===== src/rtl/branch_seek_unit.sv =====
// Bracket matcher for the branch path: scans forward from a CBF or backward from a CBB,
// tracking nesting depth, and reports the matching bracket address + 1 to the core.
package definitions;
    typedef enum logic [3:0] {
        NOP, INC, DEC, PTR_INC, PTR_DEC, PUT, GET, CBF, CBB
    } op_code;
endpackage

module branch_seek_unit
    import definitions::*;
#(
    parameter int PC_W    = 16,
    parameter int DEPTH_W = 8
) (
    input  logic            clk,
    input  logic            rst_n,
    input  logic            start,
    input  logic            dir,
    input  logic [PC_W-1:0] start_pc,
    input  logic            abort,
    output logic            fetch_req,
    output logic [PC_W-1:0] fetch_addr,
    input  logic            fetch_valid,
    input  op_code          fetch_op,
    output logic            busy,
    output logic            done,
    output logic [PC_W-1:0] target_pc,
    output logic            error,
    output logic [1:0]      err_code
);
    typedef enum logic [1:0] {IDLE, SEEK, DONE, FAIL} state_t;

    localparam logic [PC_W-1:0]    PC_MAX    = '1;
    localparam logic [PC_W-1:0]    PC_ONE    = PC_W'(1);
    localparam logic [DEPTH_W-1:0] DEPTH_MAX = '1;
    localparam logic [DEPTH_W-1:0] DEPTH_ONE = DEPTH_W'(1);
    localparam logic [1:0]         ERR_DEPTH = 2'b01;
    localparam logic [1:0]         ERR_WRAP  = 2'b10;

    state_t             state_reg;
    logic [DEPTH_W-1:0] depth_reg;
    logic               dir_reg;

    logic            is_opener;
    logic            is_closer;
    logic            at_limit;
    logic            depth_full;
    logic            last_close;
    logic            start_wrap;
    logic [PC_W-1:0] step_addr;
    logic [PC_W-1:0] first_addr;

    // Opener/closer roles swap with the scan direction.
    always_comb begin
        is_opener  = dir_reg ? (fetch_op == CBB) : (fetch_op == CBF);
        is_closer  = dir_reg ? (fetch_op == CBF) : (fetch_op == CBB);
        at_limit   = dir_reg ? (fetch_addr == '0) : (fetch_addr == PC_MAX);
        step_addr  = dir_reg ? (fetch_addr - PC_ONE) : (fetch_addr + PC_ONE);
        depth_full = (depth_reg == DEPTH_MAX);
        last_close = (depth_reg == DEPTH_ONE);
        start_wrap = dir ? (start_pc == '0) : (start_pc == PC_MAX);
        first_addr = dir ? (start_pc - PC_ONE) : (start_pc + PC_ONE);
    end

    always_ff @(posedge clk or negedge rst_n) begin
        if (!rst_n) begin
            state_reg  <= IDLE;
            depth_reg  <= '0;
            dir_reg    <= 1'b0;
            fetch_req  <= 1'b0;
            fetch_addr <= '0;
            busy       <= 1'b0;
            done       <= 1'b0;
            error      <= 1'b0;
            target_pc  <= '0;
            err_code   <= '0;
        end else begin
            case (state_reg)
                IDLE: begin
                    if (start && !abort) begin
                        depth_reg  <= DEPTH_ONE;
                        dir_reg    <= dir;
                        fetch_addr <= first_addr;
                        target_pc  <= '0;
                        if (start_wrap) begin
                            state_reg <= FAIL;
                            error     <= 1'b1;
                            err_code  <= ERR_WRAP;
                        end else begin
                            state_reg <= SEEK;
                            busy      <= 1'b1;
                            fetch_req <= 1'b1;
                            err_code  <= '0;
                        end
                    end
                end
                SEEK: begin
                    if (abort) begin
                        state_reg <= IDLE;
                        busy      <= 1'b0;
                        fetch_req <= 1'b0;
                    end else if (fetch_valid) begin
                        // Termination checks take priority over the address step.
                        if (is_opener && depth_full) begin
                            state_reg <= FAIL;
                            busy      <= 1'b0;
                            fetch_req <= 1'b0;
                            error     <= 1'b1;
                            err_code  <= ERR_DEPTH;
                        end else if (is_closer && last_close) begin
                            state_reg <= DONE;
                            busy      <= 1'b0;
                            fetch_req <= 1'b0;
                            done      <= 1'b1;
                            target_pc <= fetch_addr + PC_ONE;
                            depth_reg <= '0;
                        end else if (at_limit) begin
                            state_reg <= FAIL;
                            busy      <= 1'b0;
                            fetch_req <= 1'b0;
                            error     <= 1'b1;
                            err_code  <= ERR_WRAP;
                        end else begin
                            fetch_addr <= step_addr;
                            if (is_opener) begin
                                depth_reg <= depth_reg + DEPTH_ONE;
                            end else if (is_closer) begin
                                depth_reg <= depth_reg - DEPTH_ONE;
                            end
                        end
                    end
                end
                DONE, FAIL: begin
                    state_reg <= IDLE;
                    done      <= 1'b0;
                    error     <= 1'b0;
                end
                default: begin
                    state_reg <= IDLE;
                    busy      <= 1'b0;
                    fetch_req <= 1'b0;
                    done      <= 1'b0;
                    error     <= 1'b0;
                end
            endcase
        end
    end
endmodule


===== config.mk =====
export PLATFORM = ihp-sg13g2
export DESIGN_NAME = branch_seek_unit
export DESIGN_NICKNAME = d
export VERILOG_FILES = /design/src/rtl/branch_seek_unit.sv
export SDC_FILE = /design/constraint.sdc
export NUM_CORES = 1
export LEC_CHECK = 0
export ABC_AREA = 1
export BUFFER_PORTS_ARGS = -buffer_cell sg13g2_buf_4
export CORE_MARGIN = 20
export CORE_UTILIZATION = 51
export CTS_BUF_LIST = sg13g2_buf_8 sg13g2_buf_16
export CTS_CLUSTER_SIZE = 6
export DETAILED_ROUTE_END_ITERATION = 8
export PLACE_DENSITY = 0.73
export SLEW_MARGIN = 20
export SYNTH_ARGS = -nofsm -noshare
export SYNTH_HDL_FRONTEND = slang
export SYNTH_SLANG_ARGS = --single-unit

===== constraint.sdc =====
create_clock -name clk -period 3.6 [get_ports clk]
set_input_delay 0.18 -clock clk [delete_from_list [all_inputs] [get_ports clk]]
set_output_delay 0.18 -clock clk [all_outputs]
set_load 0.03 [all_outputs]

===== ihp-sg13g2_excerpts/config.mk =====
# From ihp-sg13g2/config.mk (excerpt)
# A value set with ?= is a default, which the design's own settings replace.
export DONT_USE_CELLS += \
sg13g2_lgcp_1 \
sg13g2_sighold \
sg13g2_slgcp_1 \
sg13g2_dfrbp_2
export IO_PLACER_V ?= Metal2
export IO_PLACER_H ?= Metal3
export CORE_MARGIN ?= 17.5
export PLACE_DENSITY ?= 0.65
export MIN_ROUTING_LAYER    ?= Metal2
export MAX_ROUTING_LAYER    ?= Metal5

===== ihp-sg13g2_excerpts/tech.lef =====
# From ihp-sg13g2/lef/sg13g2_tech.lef (excerpt)
LAYER Metal2
  TYPE ROUTING ;
  DIRECTION VERTICAL ;
  PITCH 0.48 ;
  WIDTH 0.20 ;
END Metal2
LAYER Metal3
  TYPE ROUTING ;
  DIRECTION HORIZONTAL ;
  PITCH 0.42 ;
  WIDTH 0.20 ;
END Metal3
LAYER Metal4
  TYPE ROUTING ;
  DIRECTION VERTICAL ;
  PITCH 0.48 ;
  WIDTH 0.20 ;
END Metal4
LAYER Metal5
  TYPE ROUTING ;
  DIRECTION HORIZONTAL ;
  PITCH 0.42 ;
  WIDTH 0.20 ;
END Metal5
# From ihp-sg13g2/lef/sg13g2_stdcell.lef (excerpt)
SITE CoreSite
  CLASS CORE ;
  SIZE 0.48 BY 3.78 ;
END CoreSite

===== ihp-sg13g2_excerpts/setRC.tcl =====
# From ihp-sg13g2/setRC.tcl (excerpt)
# Resistance in kohm and capacitance in pF, per um of wire. Final timing uses extracted values instead.
set_layer_rc -layer Metal2 -resistance 2.53519E-03 -capacitance 1.69121E-04
set_layer_rc -layer Metal3 -resistance 1.54329E-03 -capacitance 1.82832E-04
set_layer_rc -layer Metal4 -resistance 6.31424E-04 -capacitance 1.66454E-04
set_layer_rc -layer Metal5 -resistance 6.84051E-04 -capacitance 8.57431E-05
set_wire_rc -signal -resistance 2.07259E-03 -capacitance 1.73072E-04
set_wire_rc -clock -resistance 2.48603E-03 -capacitance 1.44812E-04

===== ihp-sg13g2_excerpts/cells.lib =====
/* Excerpt of the cell library that the flow read, with its values unchanged. Cells: for some kinds
   of gate, the type with the most instances after synthesis of run 1. It also covers part of the
   worst setup path after layout of run 1. Some of that path's arcs have their delay table, in full.
   Everything else is left out. */
/* ihp-sg13g2/lib/sg13g2_stdcell_typ_1p20V_25C.lib */
library (sg13g2_stdcell_typ_1p20V_25C) {
  delay_model : table_lookup;
  capacitive_load_unit (1,pf);
  leakage_power_unit : "1pW";
  time_unit : "1ns";
  voltage_unit : "1V";
  input_threshold_pct_fall : 50;
  input_threshold_pct_rise : 50;
  nom_temperature : 25;
  nom_voltage : 1.2;
  output_threshold_pct_fall : 50;
  output_threshold_pct_rise : 50;
  slew_lower_threshold_pct_fall : 20;
  slew_lower_threshold_pct_rise : 20;
  slew_upper_threshold_pct_fall : 80;
  slew_upper_threshold_pct_rise : 80;
  operating_conditions (sg13g2_stdcell_typ_1p20V_25C) {
    process : 1;
    temperature : 25;
    voltage : 1.2;
  }
  lu_table_template (TIMING_DELAY_7x7ds1) {
    variable_1 : input_net_transition;
    variable_2 : total_output_net_capacitance;
  }
  cell (sg13g2_buf_1) {
    area : 7.2576;
    pin (X) {
      direction : "output";
      function : "A";
      timing () {
        related_pin : "A";
        timing_sense : positive_unate;
        timing_type : combinational;
        cell_rise (TIMING_DELAY_7x7ds1) {
          index_1 ("0.0186, 0.0966, 0.174, 0.3294, 0.6408, 1.263, 2.5074");
          index_2 ("0.001, 0.0234, 0.039, 0.0648, 0.108, 0.18, 0.3");
          values ( \
            "0.0497009, 0.115315, 0.158891, 0.230819, 0.350969, 0.551218, 0.884669", \
            "0.0829743, 0.149228, 0.192875, 0.26469, 0.385024, 0.585176, 0.91895", \
            "0.103788, 0.170779, 0.214343, 0.286279, 0.406452, 0.606907, 0.940268", \
            "0.132908, 0.202704, 0.246186, 0.317797, 0.437829, 0.63809, 0.971759", \
            "0.172056, 0.249008, 0.292117, 0.363637, 0.483223, 0.683356, 1.01661", \
            "0.224761, 0.315172, 0.358203, 0.429152, 0.5489, 0.747993, 1.08054", \
            "0.295565, 0.406667, 0.45348, 0.525325, 0.64542, 0.845755, 1.1786" \
          );
        }
      }
    }
    pin (A) {
      direction : "input";
      capacitance : 0.00226339;
    }
  }
  cell (sg13g2_inv_1) {
    area : 5.4432;
    cell_leakage_power : 63.0032;
    pin (Y) {
      direction : "output";
      function : "!(A)";
    }
    pin (A) {
      direction : "input";
      capacitance : 0.00286745;
    }
  }
  cell (sg13g2_nand2_1) {
    area : 7.2576;
    cell_leakage_power : 81.2456;
    pin (Y) {
      direction : "output";
      function : "!(A*B)";
    }
    pin (A) {
      direction : "input";
      capacitance : 0.00288593;
    }
    pin (B) {
      direction : "input";
      capacitance : 0.00297812;
    }
  }
  cell (sg13g2_nand2_2) {
    area : 10.8864;
    pin (Y) {
      direction : "output";
      function : "!(A*B)";
      timing () {
        related_pin : "A";
        timing_sense : negative_unate;
        timing_type : combinational;
        cell_rise (TIMING_DELAY_7x7ds1) {
          index_1 ("0.0186, 0.0966, 0.174, 0.3294, 0.6408, 1.263, 2.5074");
          index_2 ("0.001, 0.0468, 0.078, 0.1296, 0.216, 0.36, 0.6");
          values ( \
            "0.0204448, 0.0866931, 0.130066, 0.201709, 0.321519, 0.521535, 0.854174", \
            "0.0389719, 0.129352, 0.17423, 0.246253, 0.366263, 0.566894, 0.898911", \
            "0.0479238, 0.162963, 0.213153, 0.287989, 0.408361, 0.608127, 0.94122", \
            "0.0586559, 0.215349, 0.278572, 0.365618, 0.493871, 0.696396, 1.0294", \
            "0.0700427, 0.290943, 0.376267, 0.490198, 0.644725, 0.866484, 1.20814", \
            "0.0791267, 0.387389, 0.510154, 0.665455, 0.870482, 1.14542, 1.53377", \
            "0.0791996, 0.503868, 0.678895, 0.90381, 1.19155, 1.56492, 2.05927" \
          );
        }
      }
    }
    pin (A) {
      direction : "input";
      capacitance : 0.00559162;
    }
    pin (B) {
      direction : "input";
      capacitance : 0.00571313;
    }
  }
  cell (sg13g2_nor2_1) {
    area : 7.2576;
    cell_leakage_power : 82.9235;
    pin (Y) {
      direction : "output";
      function : "!(A+B)";
    }
    pin (A) {
      direction : "input";
      capacitance : 0.00304068;
    }
    pin (B) {
      direction : "input";
      capacitance : 0.00291906;
    }
  }
  cell (sg13g2_nor3_2) {
    area : 16.3296;
    pin (Y) {
      direction : "output";
      function : "!(A+B+C)";
      timing () {
        related_pin : "C";
        timing_sense : negative_unate;
        timing_type : combinational;
        cell_rise (TIMING_DELAY_7x7ds1) {
          index_1 ("0.0186, 0.0966, 0.174, 0.3294, 0.6408, 1.263, 2.5074");
          index_2 ("0.001, 0.0468, 0.078, 0.1296, 0.216, 0.36, 0.6");
          values ( \
            "0.0462979, 0.253526, 0.390759, 0.617562, 0.997037, 1.62928, 2.68308", \
            "0.0695274, 0.282839, 0.420789, 0.648393, 1.02916, 1.66096, 2.71514", \
            "0.0837911, 0.313448, 0.451341, 0.678827, 1.05892, 1.69223, 2.74592", \
            "0.103388, 0.372808, 0.514885, 0.74282, 1.1224, 1.75539, 2.80949", \
            "0.131708, 0.469908, 0.631673, 0.872589, 1.25616, 1.88833, 2.94145", \
            "0.171893, 0.606864, 0.806901, 1.08925, 1.50625, 2.1514, 3.20189", \
            "0.229713, 0.794729, 1.05377, 1.40776, 1.91268, 2.63493, 3.73142" \
          );
        }
      }
    }
    pin (A) {
      direction : "input";
      capacitance : 0.00575969;
    }
    pin (B) {
      direction : "input";
      capacitance : 0.0057518;
    }
    pin (C) {
      direction : "input";
      capacitance : 0.00557185;
    }
  }
  cell (sg13g2_o21ai_1) {
    area : 9.072;
    cell_leakage_power : 126.64;
    pin (Y) {
      direction : "output";
      function : "!((A1+A2)*B1)";
    }
    pin (A1) {
      direction : "input";
      capacitance : 0.00337155;
    }
    pin (A2) {
      direction : "input";
      capacitance : 0.0033406;
    }
    pin (B1) {
      direction : "input";
      capacitance : 0.00320963;
    }
  }
}

# After elaboration in Yosys (flattened, before gate mapping)
# Cells that the tools add are included.
# op_classes
multipliers,0
addsub,6
reduce_logical,19
muxes,65
bitwise,0
div,0
n_lt_le_gt_ge,0
eq_ne,24
shifts,0
# ops
operator,count
$mux 16,13
$mux 8,8
$pmux 16 s2,2
$add 16x1->16 const B,2
$eq 16x16->1 const B,2
$logic_not 16->1,2
$sub 16x1->16 const B,2
$mux 2,14
$mux 1,22
$ne 2x2->1 const B,9
$reduce_and 6->1,3
$pmux 8 s2,1
$reduce_and 7->1,2
$ne 3x3->1 const B,4
$reduce_and 5->1,2
$add 8x1->8 const B,1
$eq 8x1->1 const B,1
$eq 8x8->1 const B,1
$sub 8x1->8 const B,1
$pmux 2 s3,1
$ne 5x5->1 const B,1
$eq 2x2->1 const B,2
$eq 4x3->1 const B,1
$eq 4x4->1 const B,1
other kinds (12),16
# totals
latchBits,0
reg_bits,48
mem_bits_ro,0
out_inout_bits,38
ram_bits,0
n_memories,0

# Longest topological paths before layout
# Gate-level depths: netlist of run 1.
# depth
depth_word,10
mapped_depth,17
depth_no_buf,16

# Worst setup path before layout of run 1
# Ideal clock, no wire load.
# synth_timing
path_type,flip-flop to flip-flop
from,register fetch_addr[0]
to,register depth_reg[5]
slack_ns,1.602
n_path_buf,1
stages_incl_launch_ff,16
arrival_ns,1.880
cell_sequence,dfrbpq_1 nor2_2 nand3_1 nor3_2 nand3_1 nor3_2 nand3_1 nor3_2 nand3_1 nand2_2 nand2_2 a21o_1 buf_8 nand2_2 nand2_1 nand2_1
# synth_via
elab_chain_len,4
elab_cells_between_ends,5
classes_between,eq/ne (2); mux (1); reduce/logical (2)
# synth_rtl
element,line,source
start: declaration,22,"output logic [PC_W-1:0] fetch_addr,"
start signal: assignment,83,fetch_addr <= first_addr;
start signal: assignment,124,fetch_addr <= step_addr;
$eq 16x16->1 / $logic_not 16->1 (equally long branches),57,at_limit = dir_reg ? (fetch_addr == '0) : (fetch_addr == PC_MAX);
$mux 1 *,57,
$ne 3x3->1 (no line) *,n/a,
$reduce_and 7->1 (no line) *,n/a,
end signal: assignment,126,depth_reg <= depth_reg + DEPTH_ONE;
end signal: assignment,128,depth_reg <= depth_reg - DEPTH_ONE;
end: declaration,41,logic [DEPTH_W-1:0] depth_reg;
# Mark *: on every way between the ends. The rest lies on a longest branch, timed or not.
# A chain may end at the register's enable or synchronous reset.

# Final worst setup path of run 1
# layout_timing
from,register fetch_addr[0]
to,register fetch_addr[12]
# layout_via
elab_chain_len,8
elab_cells_between_ends,14
classes_between,add/sub (2); eq/ne (2); mux (8); reduce/logical (2)
# layout_rtl
element,line,source
$add 16x1->16 / $sub 16x1->16 (equally long branches),58,step_addr = dir_reg ? (fetch_addr - PC_ONE) : (fetch_addr + PC_ONE);
$mux 16,58,
$mux 16,117,end else if (at_limit) begin
$mux 16,110,end else if (is_closer && last_close) begin
$mux 16,104,if (is_opener && depth_full) begin
$mux 16,102,end else if (fetch_valid) begin
$mux 16,98,if (abort) begin
$pmux 16 s2,78,case (state_reg)
# Parallel ways exist; a longest one is shown, timed or not. The select of a mux whose other input is x is not followed.

# Use of the excerpt's cells after synthesis of run 1
# synth_cells_by_type
cell_type,count,area_um2
nand2_1,89,645.9
inv_1,62,337.5
o21ai_1,59,535.2
nor2_1,55,399.2
buf_1,17,123.4
nand2_2,9,98.0
nor3_2,6,98.0
types not in the excerpt (23),247,4510.3
total,544,6747.5

# Slew, load and delay along the final worst setup path of run 1
# Loads are pin plus wire capacitance. Wire resistance can move a delay away from a plain table lookup.
# layout_path_start
path_type,flip-flop to flip-flop
launch_clk_at_ns,0.1716
# layout_path_arcs
cell_type,arc,edge_in_out,input_wire_delay_ns,input_slew_ns,load_pF,cell_delay_ns,out_arrival_ns
dfrbpq_1,CLK -> Q,rise -> rise,0.0000,0.0300,0.0339,0.2562,0.4278
nand2_2,B -> Y,rise -> fall,0.0003,0.1429,0.0216,0.1208,0.5488
nor3_2,C -> Y,fall -> rise,0.0002,0.0861,0.0191,0.1502,0.6992
nand4_1,A -> Y,rise -> fall,0.0002,0.1550,0.0207,0.2707,0.9702
nor3_2,C -> Y,fall -> rise,0.0002,0.2630,0.0167,0.1814,1.1518
nand4_1,A -> Y,rise -> fall,0.0001,0.1642,0.0180,0.2502,1.4020
nor3_2,C -> Y,fall -> rise,0.0001,0.2362,0.0227,0.2078,1.6100
nand3_1,A -> Y,rise -> fall,0.0003,0.1954,0.0108,0.1637,1.7740
nand2_2,B -> Y,fall -> rise,0.0001,0.1334,0.0073,0.0678,1.8419
nand2_2,A -> Y,rise -> fall,0.0001,0.0487,0.0211,0.0834,1.9254
nand2_2,A -> Y,fall -> rise,0.0002,0.0762,0.0069,0.0450,1.9705
nand2_2,A -> Y,rise -> fall,0.0001,0.0585,0.0062,0.0511,2.0217
nand2_2,A -> Y,fall -> rise,0.0000,0.0579,0.0362,0.0896,2.1113
buf_1,A -> X,rise -> rise,0.0009,0.0952,0.0299,0.1665,2.2786
buf_1,A -> X,rise -> rise,0.0006,0.1279,0.0313,0.1798,2.4591
nor2_1,B -> Y,rise -> fall,0.0002,0.1335,0.0071,0.0724,2.5316
a21oi_2,B1 -> Y,fall -> rise,0.0001,0.0487,0.0022,0.0538,2.5855
# layout_path_end
arrival_ns,2.5855
required_time_ns,3.6526
slack_ns,1.0671

==> qor.csv, run 1 <==
stage;metric;value;unit
yosys;Post-Synthesis Cells;544;
cells_and_area;fin nets;650;
yosys;Syn Nets;570;
job;Max Cap Viol;0;
clock_tree;Clock Tree Buf Depth;2;
clock_tree;CTS clock-pin slew for the worst setup and hold paths;30;ps
cells_and_area;number of diodes;0;
critical_path;WS Path Type;reg2reg;
yosys;synthesis-stage register bit count;48;
timing;worst rel slew slack;77.3;%
global_route;first-pass GRT wire length;22.8;mm
yosys;synth top area cells;dfrbpq_1 35%, nand2_1 9.6%, o21ai_1 7.9%;
global_route;largest net degree at the start of global routing;9;
clock_tree;CTS tree;built;
critical_path;CP Data Required Time;3650;ps
clock_tree;CTS Sinks;48;
yosys;Post-Synthesis Cell Area;6750;um^2
clock_tree;Post-CTS Setup Repair Bufs;0;
placement;placed cells;613;
global_route;initial antenna violation count;0;
routing;WL Metal2;7.19;mm
critical_path;reg-to-reg critical path endpoint;fetch_addr[12];
clock_tree;clock latency at the later pin of the worst-skew pair;170;ps
global_route;All-Layer GR Usage;8.17;%
timing;fin crit period;2530;ps
cells_and_area;FF+latch area;2350;um^2
global_route;vias in the first global route;3764;
routing;Metal4 Routed Length;281;um
clock_tree;CTS resizes;0;
clock_tree;Root Driver;buf_8;
placement;Detailed Place HPWL;11.8;mm
floorplanning;core box area;12600;um^2
routing;initial drt markers;165;
timing;RSZ-0062 raised after global routing;false;
cells_and_area;Finished Layout Cells;622;
timing;final count of hold timing violations;0;
clock_tree;htree depth;3;
yosys;Warnings, synthesis;1;
yosys;syn avg cell area;12.4;um^2
critical_path;Critical Path Fanout Max;8;
timing;final setup margin;1070;ps
placement;dpl ws;1120;ps
floorplanning;row count;29;
routing;total number of vias;3728;
floorplanning;# Taps;0;
floorplanning;Die Ht;155;um
placement;# port buffers;63;
critical_path;Critical Path Sink Type;register;
power_and_ir_drop;leakage power;333;nW
floorplanning;die area;24000;um^2
critical_path;FF-to-FF Start;fetch_addr[0];
cells_and_area;layout cell share with drive strength beyond 1;15.4;%
yosys;most frequent cells after synthesis;89 x nand2_1, 62 x inv_1, 59 x o21ai_1, 55 x nor2_1, 48 x dfrbpq_1;
routing;routed wire length;14.2;mm
routing;Metal3 wire len;6.65;mm
yosys;sequential-to-total area share from yosys stat;34.8;%
cells_and_area;multi-input gate area in the final layout;3810;um^2
placement;Final Wtd Congestion;0.529;
power_and_ir_drop;Pwr Density;357;nW/um^2
clock_tree;Num CTS Buffers;9;
power_and_ir_drop;Max IR drop VDD;0.00773;V
timing;max-fanout violation count;0;
timing;Slew @ Worst Pin;570;ps
cells_and_area;final core occ;62.4;%
global_route;Congestion Overflow GR;0;
run_status;status;complete, no violations;
timing;fin crit share;70.4;%
routing;Vias/cell;5.99;
floorplanning;Initial Util;53.7;%
cells_and_area;Area Growth Syn to Fin;16.2;%
yosys;most common cell in the synthesized netlist;nand2_1;
timing;Max Clk Rate;395;MHz
critical_path;R2R Setup Slk;1070;ps
routing;DRT Pass-1 Iters;4;
timing;Post-Route Setup TNS;0;ps
yosys;prevailing post-synth register cell;dfrbpq_1;
critical_path;Data arrival, critical path;2590;ps
critical_path;Reg2Reg Depth;16;
timing;final setup fails;0;
routing;DRC;0;
timing;clk_skew;4.76;ps
clock_tree;hold_buf cts;0;
critical_path;Worst setup SP type;register;
floorplanning;Die X;155;um
yosys;Synth top area share;34.8;%
yosys;Distinct cells, synth;30;
floorplanning;# IOs;64;
routing;DR WL/cell;22.8;um
routing;Routed Antenna Nets;0;
timing;final slew viol count;0;
worst_hold_path;worst hold path class;in2async;
yosys;dominant cell type by area after synthesis;dfrbpq_1;
cells_and_area;Fillers;710;
worst max path at each step:
stage	startpoint	slack, ps	to	depth (start not counted)
3_5_place_dp	fetch_addr[0]	1120	fetch_addr[12]	16
5_1_grt	fetch_addr[0]	870	fetch_addr[11]	16
3_3_place_gp	fetch_addr[0]	1250	fetch_addr[14]	16
2_1_floorplan	fetch_addr[0]	1600	depth_reg[5]	15
6_report	fetch_addr[0]	1070	fetch_addr[12]	16
4_1_cts	fetch_addr[0]	1110	fetch_addr[12]	16
critical path, stage by stage (launching register included):
cell and delay (ps):
dfrbpq_1 260, nand2_2 120, nor3_2 150, nand4_1 270
nor3_2 180, nand4_1 250, nor3_2 210, nand3_1 160
nand2_2 70, nand2_2 80, nand2_2 40, nand2_2 50
nand2_2 90, buf_1 170, buf_1 180, nor2_1 70
a21oi_2 50
area by class of cell:
| class | count | share of cell area [%] |
|---|---|---|
| inverter | 63 | 4.40 |
| timing repair buffer | 92 | 14.3 |
| clock buffer | 9 | 2.71 |
| sequential | 48 | 30.0 |
| multi-input combinational | 410 | 48.6 |
layout by cell type, fill, tap and decap left out, drive strengths merged, types with 19 or more instances in the layout:
master | synthesis | routed
dfrbpq | 48 | 48
nor3 | 20 | 20
o21ai | 59 | 59
inv | 63 | 63
nand2 | 98 | 98
buf | 23 | 101
nor2 | 56 | 56
a21oi | 45 | 45
xnor2 | 19 | 19
nand3 | 42 | 42
cell families after synthesis:
group	count (synthesis)	synth area share, %
compound gates	116	16.6
buf+inv	86	8.69
mux	1	0.269
flops	48	34.8
simple gates	263	33.1
xor+xnor	30	6.45
metal layers:
layer	part of all wire [%]	global-route usage [%]	vias up
Metal3	47	14.0	56
Metal1	-	-	2000
Metal4	2.0	0	2
Metal2	51	19.3	1670
Metal5	0.18	0	-
per-stage QoR:
stage	area (um^2)	power (mW)	hold slack, ps
finish	7840	2.80	181
global route	7840	2.99	162
CTS	7840	2.81	173
detailed placement	7630	2.49	280
global placement	7630	2.47	277
floorplan	6750	2.08	277
power breakdown:
group	total (mW)	switching [mW]	internal, mW
Clock	0.316	0.132	0.184
Combinational	1.33	0.829	0.497
Sequential	1.16	0.139	1.02
Note: power is estimated with default switching activity, not from simulation.
==> run 2, diff against run 1 <==
Clock period 3.6 ns to 2.65 ns, I/O delays scaled along.
==> run 2 against run 1 <==
Against the previous run:
- sequential power increased by 36%
- critical path type unchanged
- largest power group unchanged
- utilization unchanged
- register-to-register slack got worse by 770 ps
- global-route usage increased by 0.22 points
- clock-buffer cell count unchanged
- clock power increased by 36%
- critical endpoint is now fetch_addr[15]
- non-clock buffer count unchanged
- clock skew decreased by 1.2 ps
- design area unchanged
- highest routed layer unchanged
- routed wire length increased by 2.2%
==> qor.csv, run 2 (synthesis results as in run 1) <==
stage;metric;value;unit;change
timing;max-fanout violation count;0;;unchanged
timing;clk_skew;3.54;ps;was 4.76 ps
job;Max Cap Viol;0;;unchanged
placement;# port buffers;63;;unchanged
timing;Max Clk Rate;425;MHz;was 395 MHz
cells_and_area;fin nets;650;;unchanged
clock_tree;hold_buf cts;0;;unchanged
routing;routed wire length;14.5;mm;was 14.2 mm
floorplanning;Die X;155;um;unchanged
clock_tree;clock latency at the later pin of the worst-skew pair;170;ps;about the same
critical_path;Worst setup SP type;register;;unchanged
cells_and_area;commonest non-fill, non-tap cells in the layout;89 x nand2_1, 63 x buf_4, 62 x inv_1, 59 x o21ai_1, 55 x nor2_1;;unchanged
cells_and_area;final core occ;62.4;%;unchanged
global_route;vias in the first global route;3803;;was 3764
critical_path;crit-path cells;nor2_2 -> nand3_1 -> nor3_2 -> nand3_1 -> nor3_2 -> nand3_1 -> nor3_2 -> nand3_1 -> nand2_2 -> nand2_2 -> nand2_2 -> nand2_2 -> nand2_2 -> buf_1 -> nand2b_1 -> nand2_1;;was nand2_2 -> nor3_2 -> nand4_1 -> nor3_2 -> nand4_1 -> nor3_2 -> nand3_1 -> nand2_2 -> nand2_2 -> nand2_2 -> nand2_2 -> nand2_2 -> buf_1 -> buf_1 -> nor2_1 -> a21oi_2
timing;Slew @ Worst Pin;581;ps;was 570 ps
routing;total number of vias;3829;;was 3728
critical_path;Slowest-stage cell, CP;dfrbpq_1;;was nand4_1
power_and_ir_drop;Pwr Density;486;nW/um^2;was 357 nW/um^2
clock_tree;Post-CTS Setup Repair Bufs;0;;unchanged
timing;final slew viol count;0;;unchanged
clock_tree;Root Driver;buf_8;;unchanged
placement;placed cells;611;;was 613
floorplanning;Initial Util;53.7;%;unchanged
critical_path;Critical Path Fanout Max;8;;unchanged
cells_and_area;layout cell share with drive strength beyond 1;15.4;%;unchanged
timing;final count of hold timing violations;0;;unchanged
clock_tree;CTS tree;built;;unchanged
global_route;largest net degree at the start of global routing;9;;unchanged
routing;Routed Antenna Nets;0;;unchanged
critical_path;max incr delay on CP;230;ps;was 270 ps
routing;Vias/cell;6.16;;was 5.99
floorplanning;core box area;12600;um^2;unchanged
timing;final setup fails;0;;unchanged
floorplanning;die area;24000;um^2;unchanged
timing;Fin Hold WS;174;ps;was 181 ps
clock_tree;CTS Sinks;48;;unchanged
cells_and_area;Area Growth Syn to Fin;16.2;%;unchanged
placement;DP Area;7620;um^2;was 7630 um^2
clock_tree;CTS clock-pin slew for the worst setup and hold paths;30;ps;about the same
cells_and_area;fin area;7840;um^2;unchanged
routing;DR WL/cell;23.2;um;was 22.8 um
clock_tree;CTS resizes;0;;unchanged
placement;Final Wtd Congestion;0.532;;was 0.529
global_route;All-Layer GR Usage;8.38;%;was 8.17%
critical_path;CP Data Required Time;2710;ps;was 3650 ps
routing;DRC;0;;unchanged
cells_and_area;number of diodes;0;;unchanged
routing;DRT Pass-1 Iters;4;;unchanged
critical_path;R2R Setup Slk;300;ps;was 1070 ps
timing;fin crit period;2350;ps;was 2530 ps
critical_path;Data arrival, critical path;2410;ps;was 2590 ps
clock_tree;htree depth;3;;unchanged
timing;Post-Route Setup TNS;0;ps;unchanged
run_status;status;complete, no violations;;unchanged
floorplanning;row count;29;;unchanged
global_route;Congestion Overflow GR;0;;unchanged
cells_and_area;commonest non-fill, non-tap cell in the layout;nand2_1;;unchanged
critical_path;CP most frequent cell;nand2_2;;unchanged
cells_and_area;Fillers;715;;was 710
clock_tree;Clock Tree Buf Depth;2;;unchanged
worst_hold_path;worst hold path class;in2async;;unchanged
placement;Detailed Place HPWL;11.9;mm;was 11.8 mm
power_and_ir_drop;Max IR drop VDD;0.00687;V;was 0.00773 V
power_and_ir_drop;leakage power;334;nW;was 333 nW
floorplanning;# Taps;0;;unchanged
cells_and_area;Finished Layout Cells;622;;unchanged
routing;initial drt markers;249;;was 165
floorplanning;# IOs;64;;unchanged
global_route;first-pass GRT wire length;23.4;mm;was 22.8 mm
global_route;initial antenna violation count;0;;unchanged
clock_tree;Num CTS Buffers;9;;unchanged
critical_path;Critical Path Sink Type;register;;unchanged
timing;fin crit share;88.8;%;was 70.4%
floorplanning;Die Ht;155;um;unchanged
timing;worst rel slew slack;76.8;%;was 77.3%
critical_path;WS Path Type;reg2reg;;unchanged
==> run 2: cell counts in the layout (fill, tap and decap cells not counted) <==
No cell type changed its count.
==> run 2: routing by layer <==
| metal | routed length [um] | GRT usage [%] |
|---|---|---|
| Metal3 | 6710 | 13.4 |
| Metal5 | 6 | 0 |
| Metal2 | 7270 | 21.0 |
| Metal4 | 475 | 0 |
==> run 2: cell type report <==
| type | instances | area, um^2 | area share, % |
|---|---|---|---|
| Clock buffer | 9 | 212 | 2.71 |
| Inverter | 63 | 345 | 4.40 |
| Multi-Input combinational cell | 410 | 3810 | 48.6 |
| Sequential cell | 48 | 2350 | 30.0 |
| Timing Repair Buffer | 92 | 1120 | 14.3 |
==> run 2: critical path, delay by kind of cell, from the launching register on <==
kind | cells | cell delay (ps)
buffers and inverters | 1 | 190
flip-flops | 1 | 230
AND/OR/NAND/NOR | 15 | 1830
==> run 2: path summary, 6_finish.rpt <==
path                            cells past startpoint          start              to
min in group clk                                    3          start         dir_reg
worst min-delay path                                1          rst_n         dir_reg
max in group asynchronous                           4          rst_n            done
worst min register to register                      2          error           error
worst max-delay path                               16  fetch_addr[0]  fetch_addr[15]
worst max register to register                     16  fetch_addr[0]  fetch_addr[15]
==> run 2: where the power goes <==
| part | total, mW | internal, mW | switching [mW] |
|---|---|---|---|
| logic | 1.81 | 0.673 | 1.13 |
| registers | 1.58 | 1.38 | 0.191 |
| clock network | 0.430 | 0.250 | 0.180 |
| total | 3.81 | 2.31 | 1.50 |
==> run 2: stage by stage <==
stage	setup WS (ps)	total power, mW
after global placement	390	3.34
after floorplan	652	2.82
after global routing	-0.470	4.08
after detailed placement	294	3.38
final	297	3.81
after CTS	278	3.82
==> run 3, diff against run 2 <==
Settings changed: MAX_ROUTING_LAYER from default to Metal4.
==> run 3 against run 2 <==
Against the previous run:
- register-to-register slack about the same
- combinational power about the same
- die area unchanged
- largest power group unchanged
==> qor.csv, run 3 (synthesis results as in run 1) <==
stage;metric;value;unit;change
run_status;status;complete, no violations;;unchanged
global_route;largest net degree at the start of global routing;9;;unchanged
placement;DP Area;7620;um^2;unchanged
clock_tree;Num CTS Buffers;9;;unchanged
cells_and_area;commonest non-fill, non-tap cell in the layout;nand2_1;;unchanged
critical_path;Slowest-stage cell, CP;dfrbpq_1;;unchanged
critical_path;Buffers & Inverters on Critical Path;1;;unchanged
clock_tree;Root Driver;buf_8;;unchanged
cells_and_area;Area Growth Syn to Fin;16.2;%;unchanged
critical_path;cell family with most CP delay;simple AND/OR/NAND/NOR gates;;unchanged
critical_path;max incr delay on CP;230;ps;about the same
routing;Metal3 wire len;6.68;mm;was 6.71 mm
critical_path;CP most frequent cell;nand2_2;;unchanged
critical_path;Data arrival, critical path;2410;ps;about the same
global_route;All-Layer GR Usage;11.7;%;was 8.38%
timing;final setup fails;0;;unchanged
critical_path;WS Path Type;reg2reg;;unchanged
routing;WL Metal2;7.21;mm;was 7.27 mm
timing;final slew viol count;0;;unchanged
floorplanning;core box area;12600;um^2;unchanged
routing;DR WL/cell;23.2;um;about the same
floorplanning;# IOs;64;;unchanged
cells_and_area;commonest non-fill, non-tap cells in the layout;89 x nand2_1, 63 x buf_4, 62 x inv_1, 59 x o21ai_1, 55 x nor2_1;;unchanged
critical_path;R2R Setup Slk;300;ps;about the same
clock_tree;CTS clock-pin slew for the worst setup and hold paths;30;ps;about the same
critical_path;Critical Path Fanout Max;8;;unchanged
critical_path;Setup crit end;fetch_addr[15];;unchanged
routing;routed wire length;14.4;mm;was 14.5 mm
critical_path;FF-to-FF Start;fetch_addr[0];;unchanged
critical_path;Worst setup SP type;register;;unchanged
floorplanning;die area;24000;um^2;unchanged
clock_tree;clock latency at the later pin of the worst-skew pair;170;ps;about the same
timing;Fin Hold WS;175;ps;was 174 ps
floorplanning;Die X;155;um;unchanged
critical_path;Critical Path Sink Type;register;;unchanged
timing;final count of hold timing violations;0;;unchanged
cells_and_area;number of diodes;0;;unchanged
timing;worst rel slew slack;76.2;%;was 76.8%
routing;DRC;0;;unchanged
power_and_ir_drop;Pwr Density;486;nW/um^2;about the same
critical_path;reg-to-reg critical path endpoint;fetch_addr[15];;unchanged
job;Max Cap Viol;0;;unchanged
routing;DRT Pass-1 Iters;4;;unchanged
clock_tree;CTS Sinks;48;;unchanged
routing;Vias/cell;6.15;;was 6.16
critical_path;critical path startpoint;fetch_addr[0];;unchanged
cells_and_area;layout cell share with drive strength beyond 1;15.4;%;unchanged
clock_tree;hold_buf cts;0;;unchanged
worst_hold_path;worst hold path class;in2async;;unchanged
timing;Slew @ Worst Pin;596;ps;was 581 ps
clock_tree;htree depth;3;;unchanged
cells_and_area;Fillers;715;;unchanged
cells_and_area;fin area;7840;um^2;unchanged
placement;Detailed Place HPWL;11.9;mm;unchanged
clock_tree;Post-CTS Setup Repair Bufs;0;;unchanged
floorplanning;# Taps;0;;unchanged
critical_path;WP depth;16;;unchanged
timing;Max Clk Rate;426;MHz;was 425 MHz
timing;max-fanout violation count;0;;unchanged
power_and_ir_drop;leakage power;334;nW;unchanged
floorplanning;row count;29;;unchanged
cells_and_area;fin nets;650;;unchanged
critical_path;crit-path cells;nor2_2 -> nand3_1 -> nor3_2 -> nand3_1 -> nor3_2 -> nand3_1 -> nor3_2 -> nand3_1 -> nand2_2 -> nand2_2 -> nand2_2 -> nand2_2 -> nand2_2 -> buf_1 -> nand2b_1 -> nand2_1;;unchanged
global_route;initial antenna violation count;0;;unchanged
routing;total number of vias;3828;;was 3829
power_and_ir_drop;Max IR drop VDD;0.00681;V;was 0.00687 V
placement;# port buffers;63;;unchanged
clock_tree;Clock Tree Buf Depth;2;;unchanged
clock_tree;CTS resizes;0;;unchanged
floorplanning;Initial Util;53.7;%;unchanged
critical_path;Reg2Reg Depth;16;;unchanged
global_route;vias in the first global route;3818;;was 3803
critical_path;CP Data Required Time;2710;ps;about the same
floorplanning;Die Ht;155;um;unchanged
timing;fin crit share;88.6;%;was 88.8%
clock_tree;CTS tree;built;;unchanged
timing;clk_skew;3.09;ps;was 3.54 ps
global_route;first-pass GRT wire length;23.5;mm;was 23.4 mm
routing;Routed Antenna Nets;0;;unchanged
routing;initial drt markers;293;;was 249
routing;Metal4 Routed Length;553;um;was 475 um
placement;Final Wtd Congestion;0.661;;was 0.532
timing;fin crit period;2350;ps;about the same
global_route;Congestion Overflow GR;0;;unchanged
-- run 3: cell counts in the layout (fill, tap and decap cells not counted) --
No cell type changed its count.
-- run 3: per-stage QoR --
step | power, mW | TNS, ps | utilization [%] | std cells | worst slack, ps
2_1_floorplan | 2.82 | 0 | - | 544 | 652
5_1_grt | 4.08 | -0.495 | 62.4 | 622 | -0.495
4_1_cts | 3.82 | 0 | 62.3 | 620 | 278
3_5_place_dp | 3.38 | 0 | 60.6 | 611 | 294
3_3_place_gp | 3.34 | 0 | 60.6 | 611 | 390
6_report | 3.81 | 0 | 62.4 | 622 | 301
-- run 3: worst min path at each step --
stage,depth (start not counted),to,slack [ps],start
2_1_floorplan,0,busy,230,rst_n
3_3_place_gp,2,error,280,error
3_5_place_dp,2,error,280,error
4_1_cts,1,fetch_addr[14],170,rst_n
5_1_grt,1,fetch_addr[14],170,rst_n
6_report,1,dir_reg,180,rst_n
-- run 3: area by class of cell --
cell class,instances,area (um^2),share of cell area (%)
Clock buffer,9,212,2.71
Multi-Input combinational cell,410,3810,48.6
Inverter,63,345,4.40
Sequential cell,48,2350,30.0
Timing Repair Buffer,92,1120,14.3
-- run 3: per-layer routing --
layer | part of all wire (%) | GRT usage (%)
Metal5 | 0 | -
Metal4 | 3.8 | 0
Metal3 | 46 | 13.4
Metal2 | 50 | 21.0
-- run 3: where the power goes --
group	internal (mW)	switching [mW]
clock	0.250	0.181
sequential	1.38	0.191
combinational	0.673	1.13
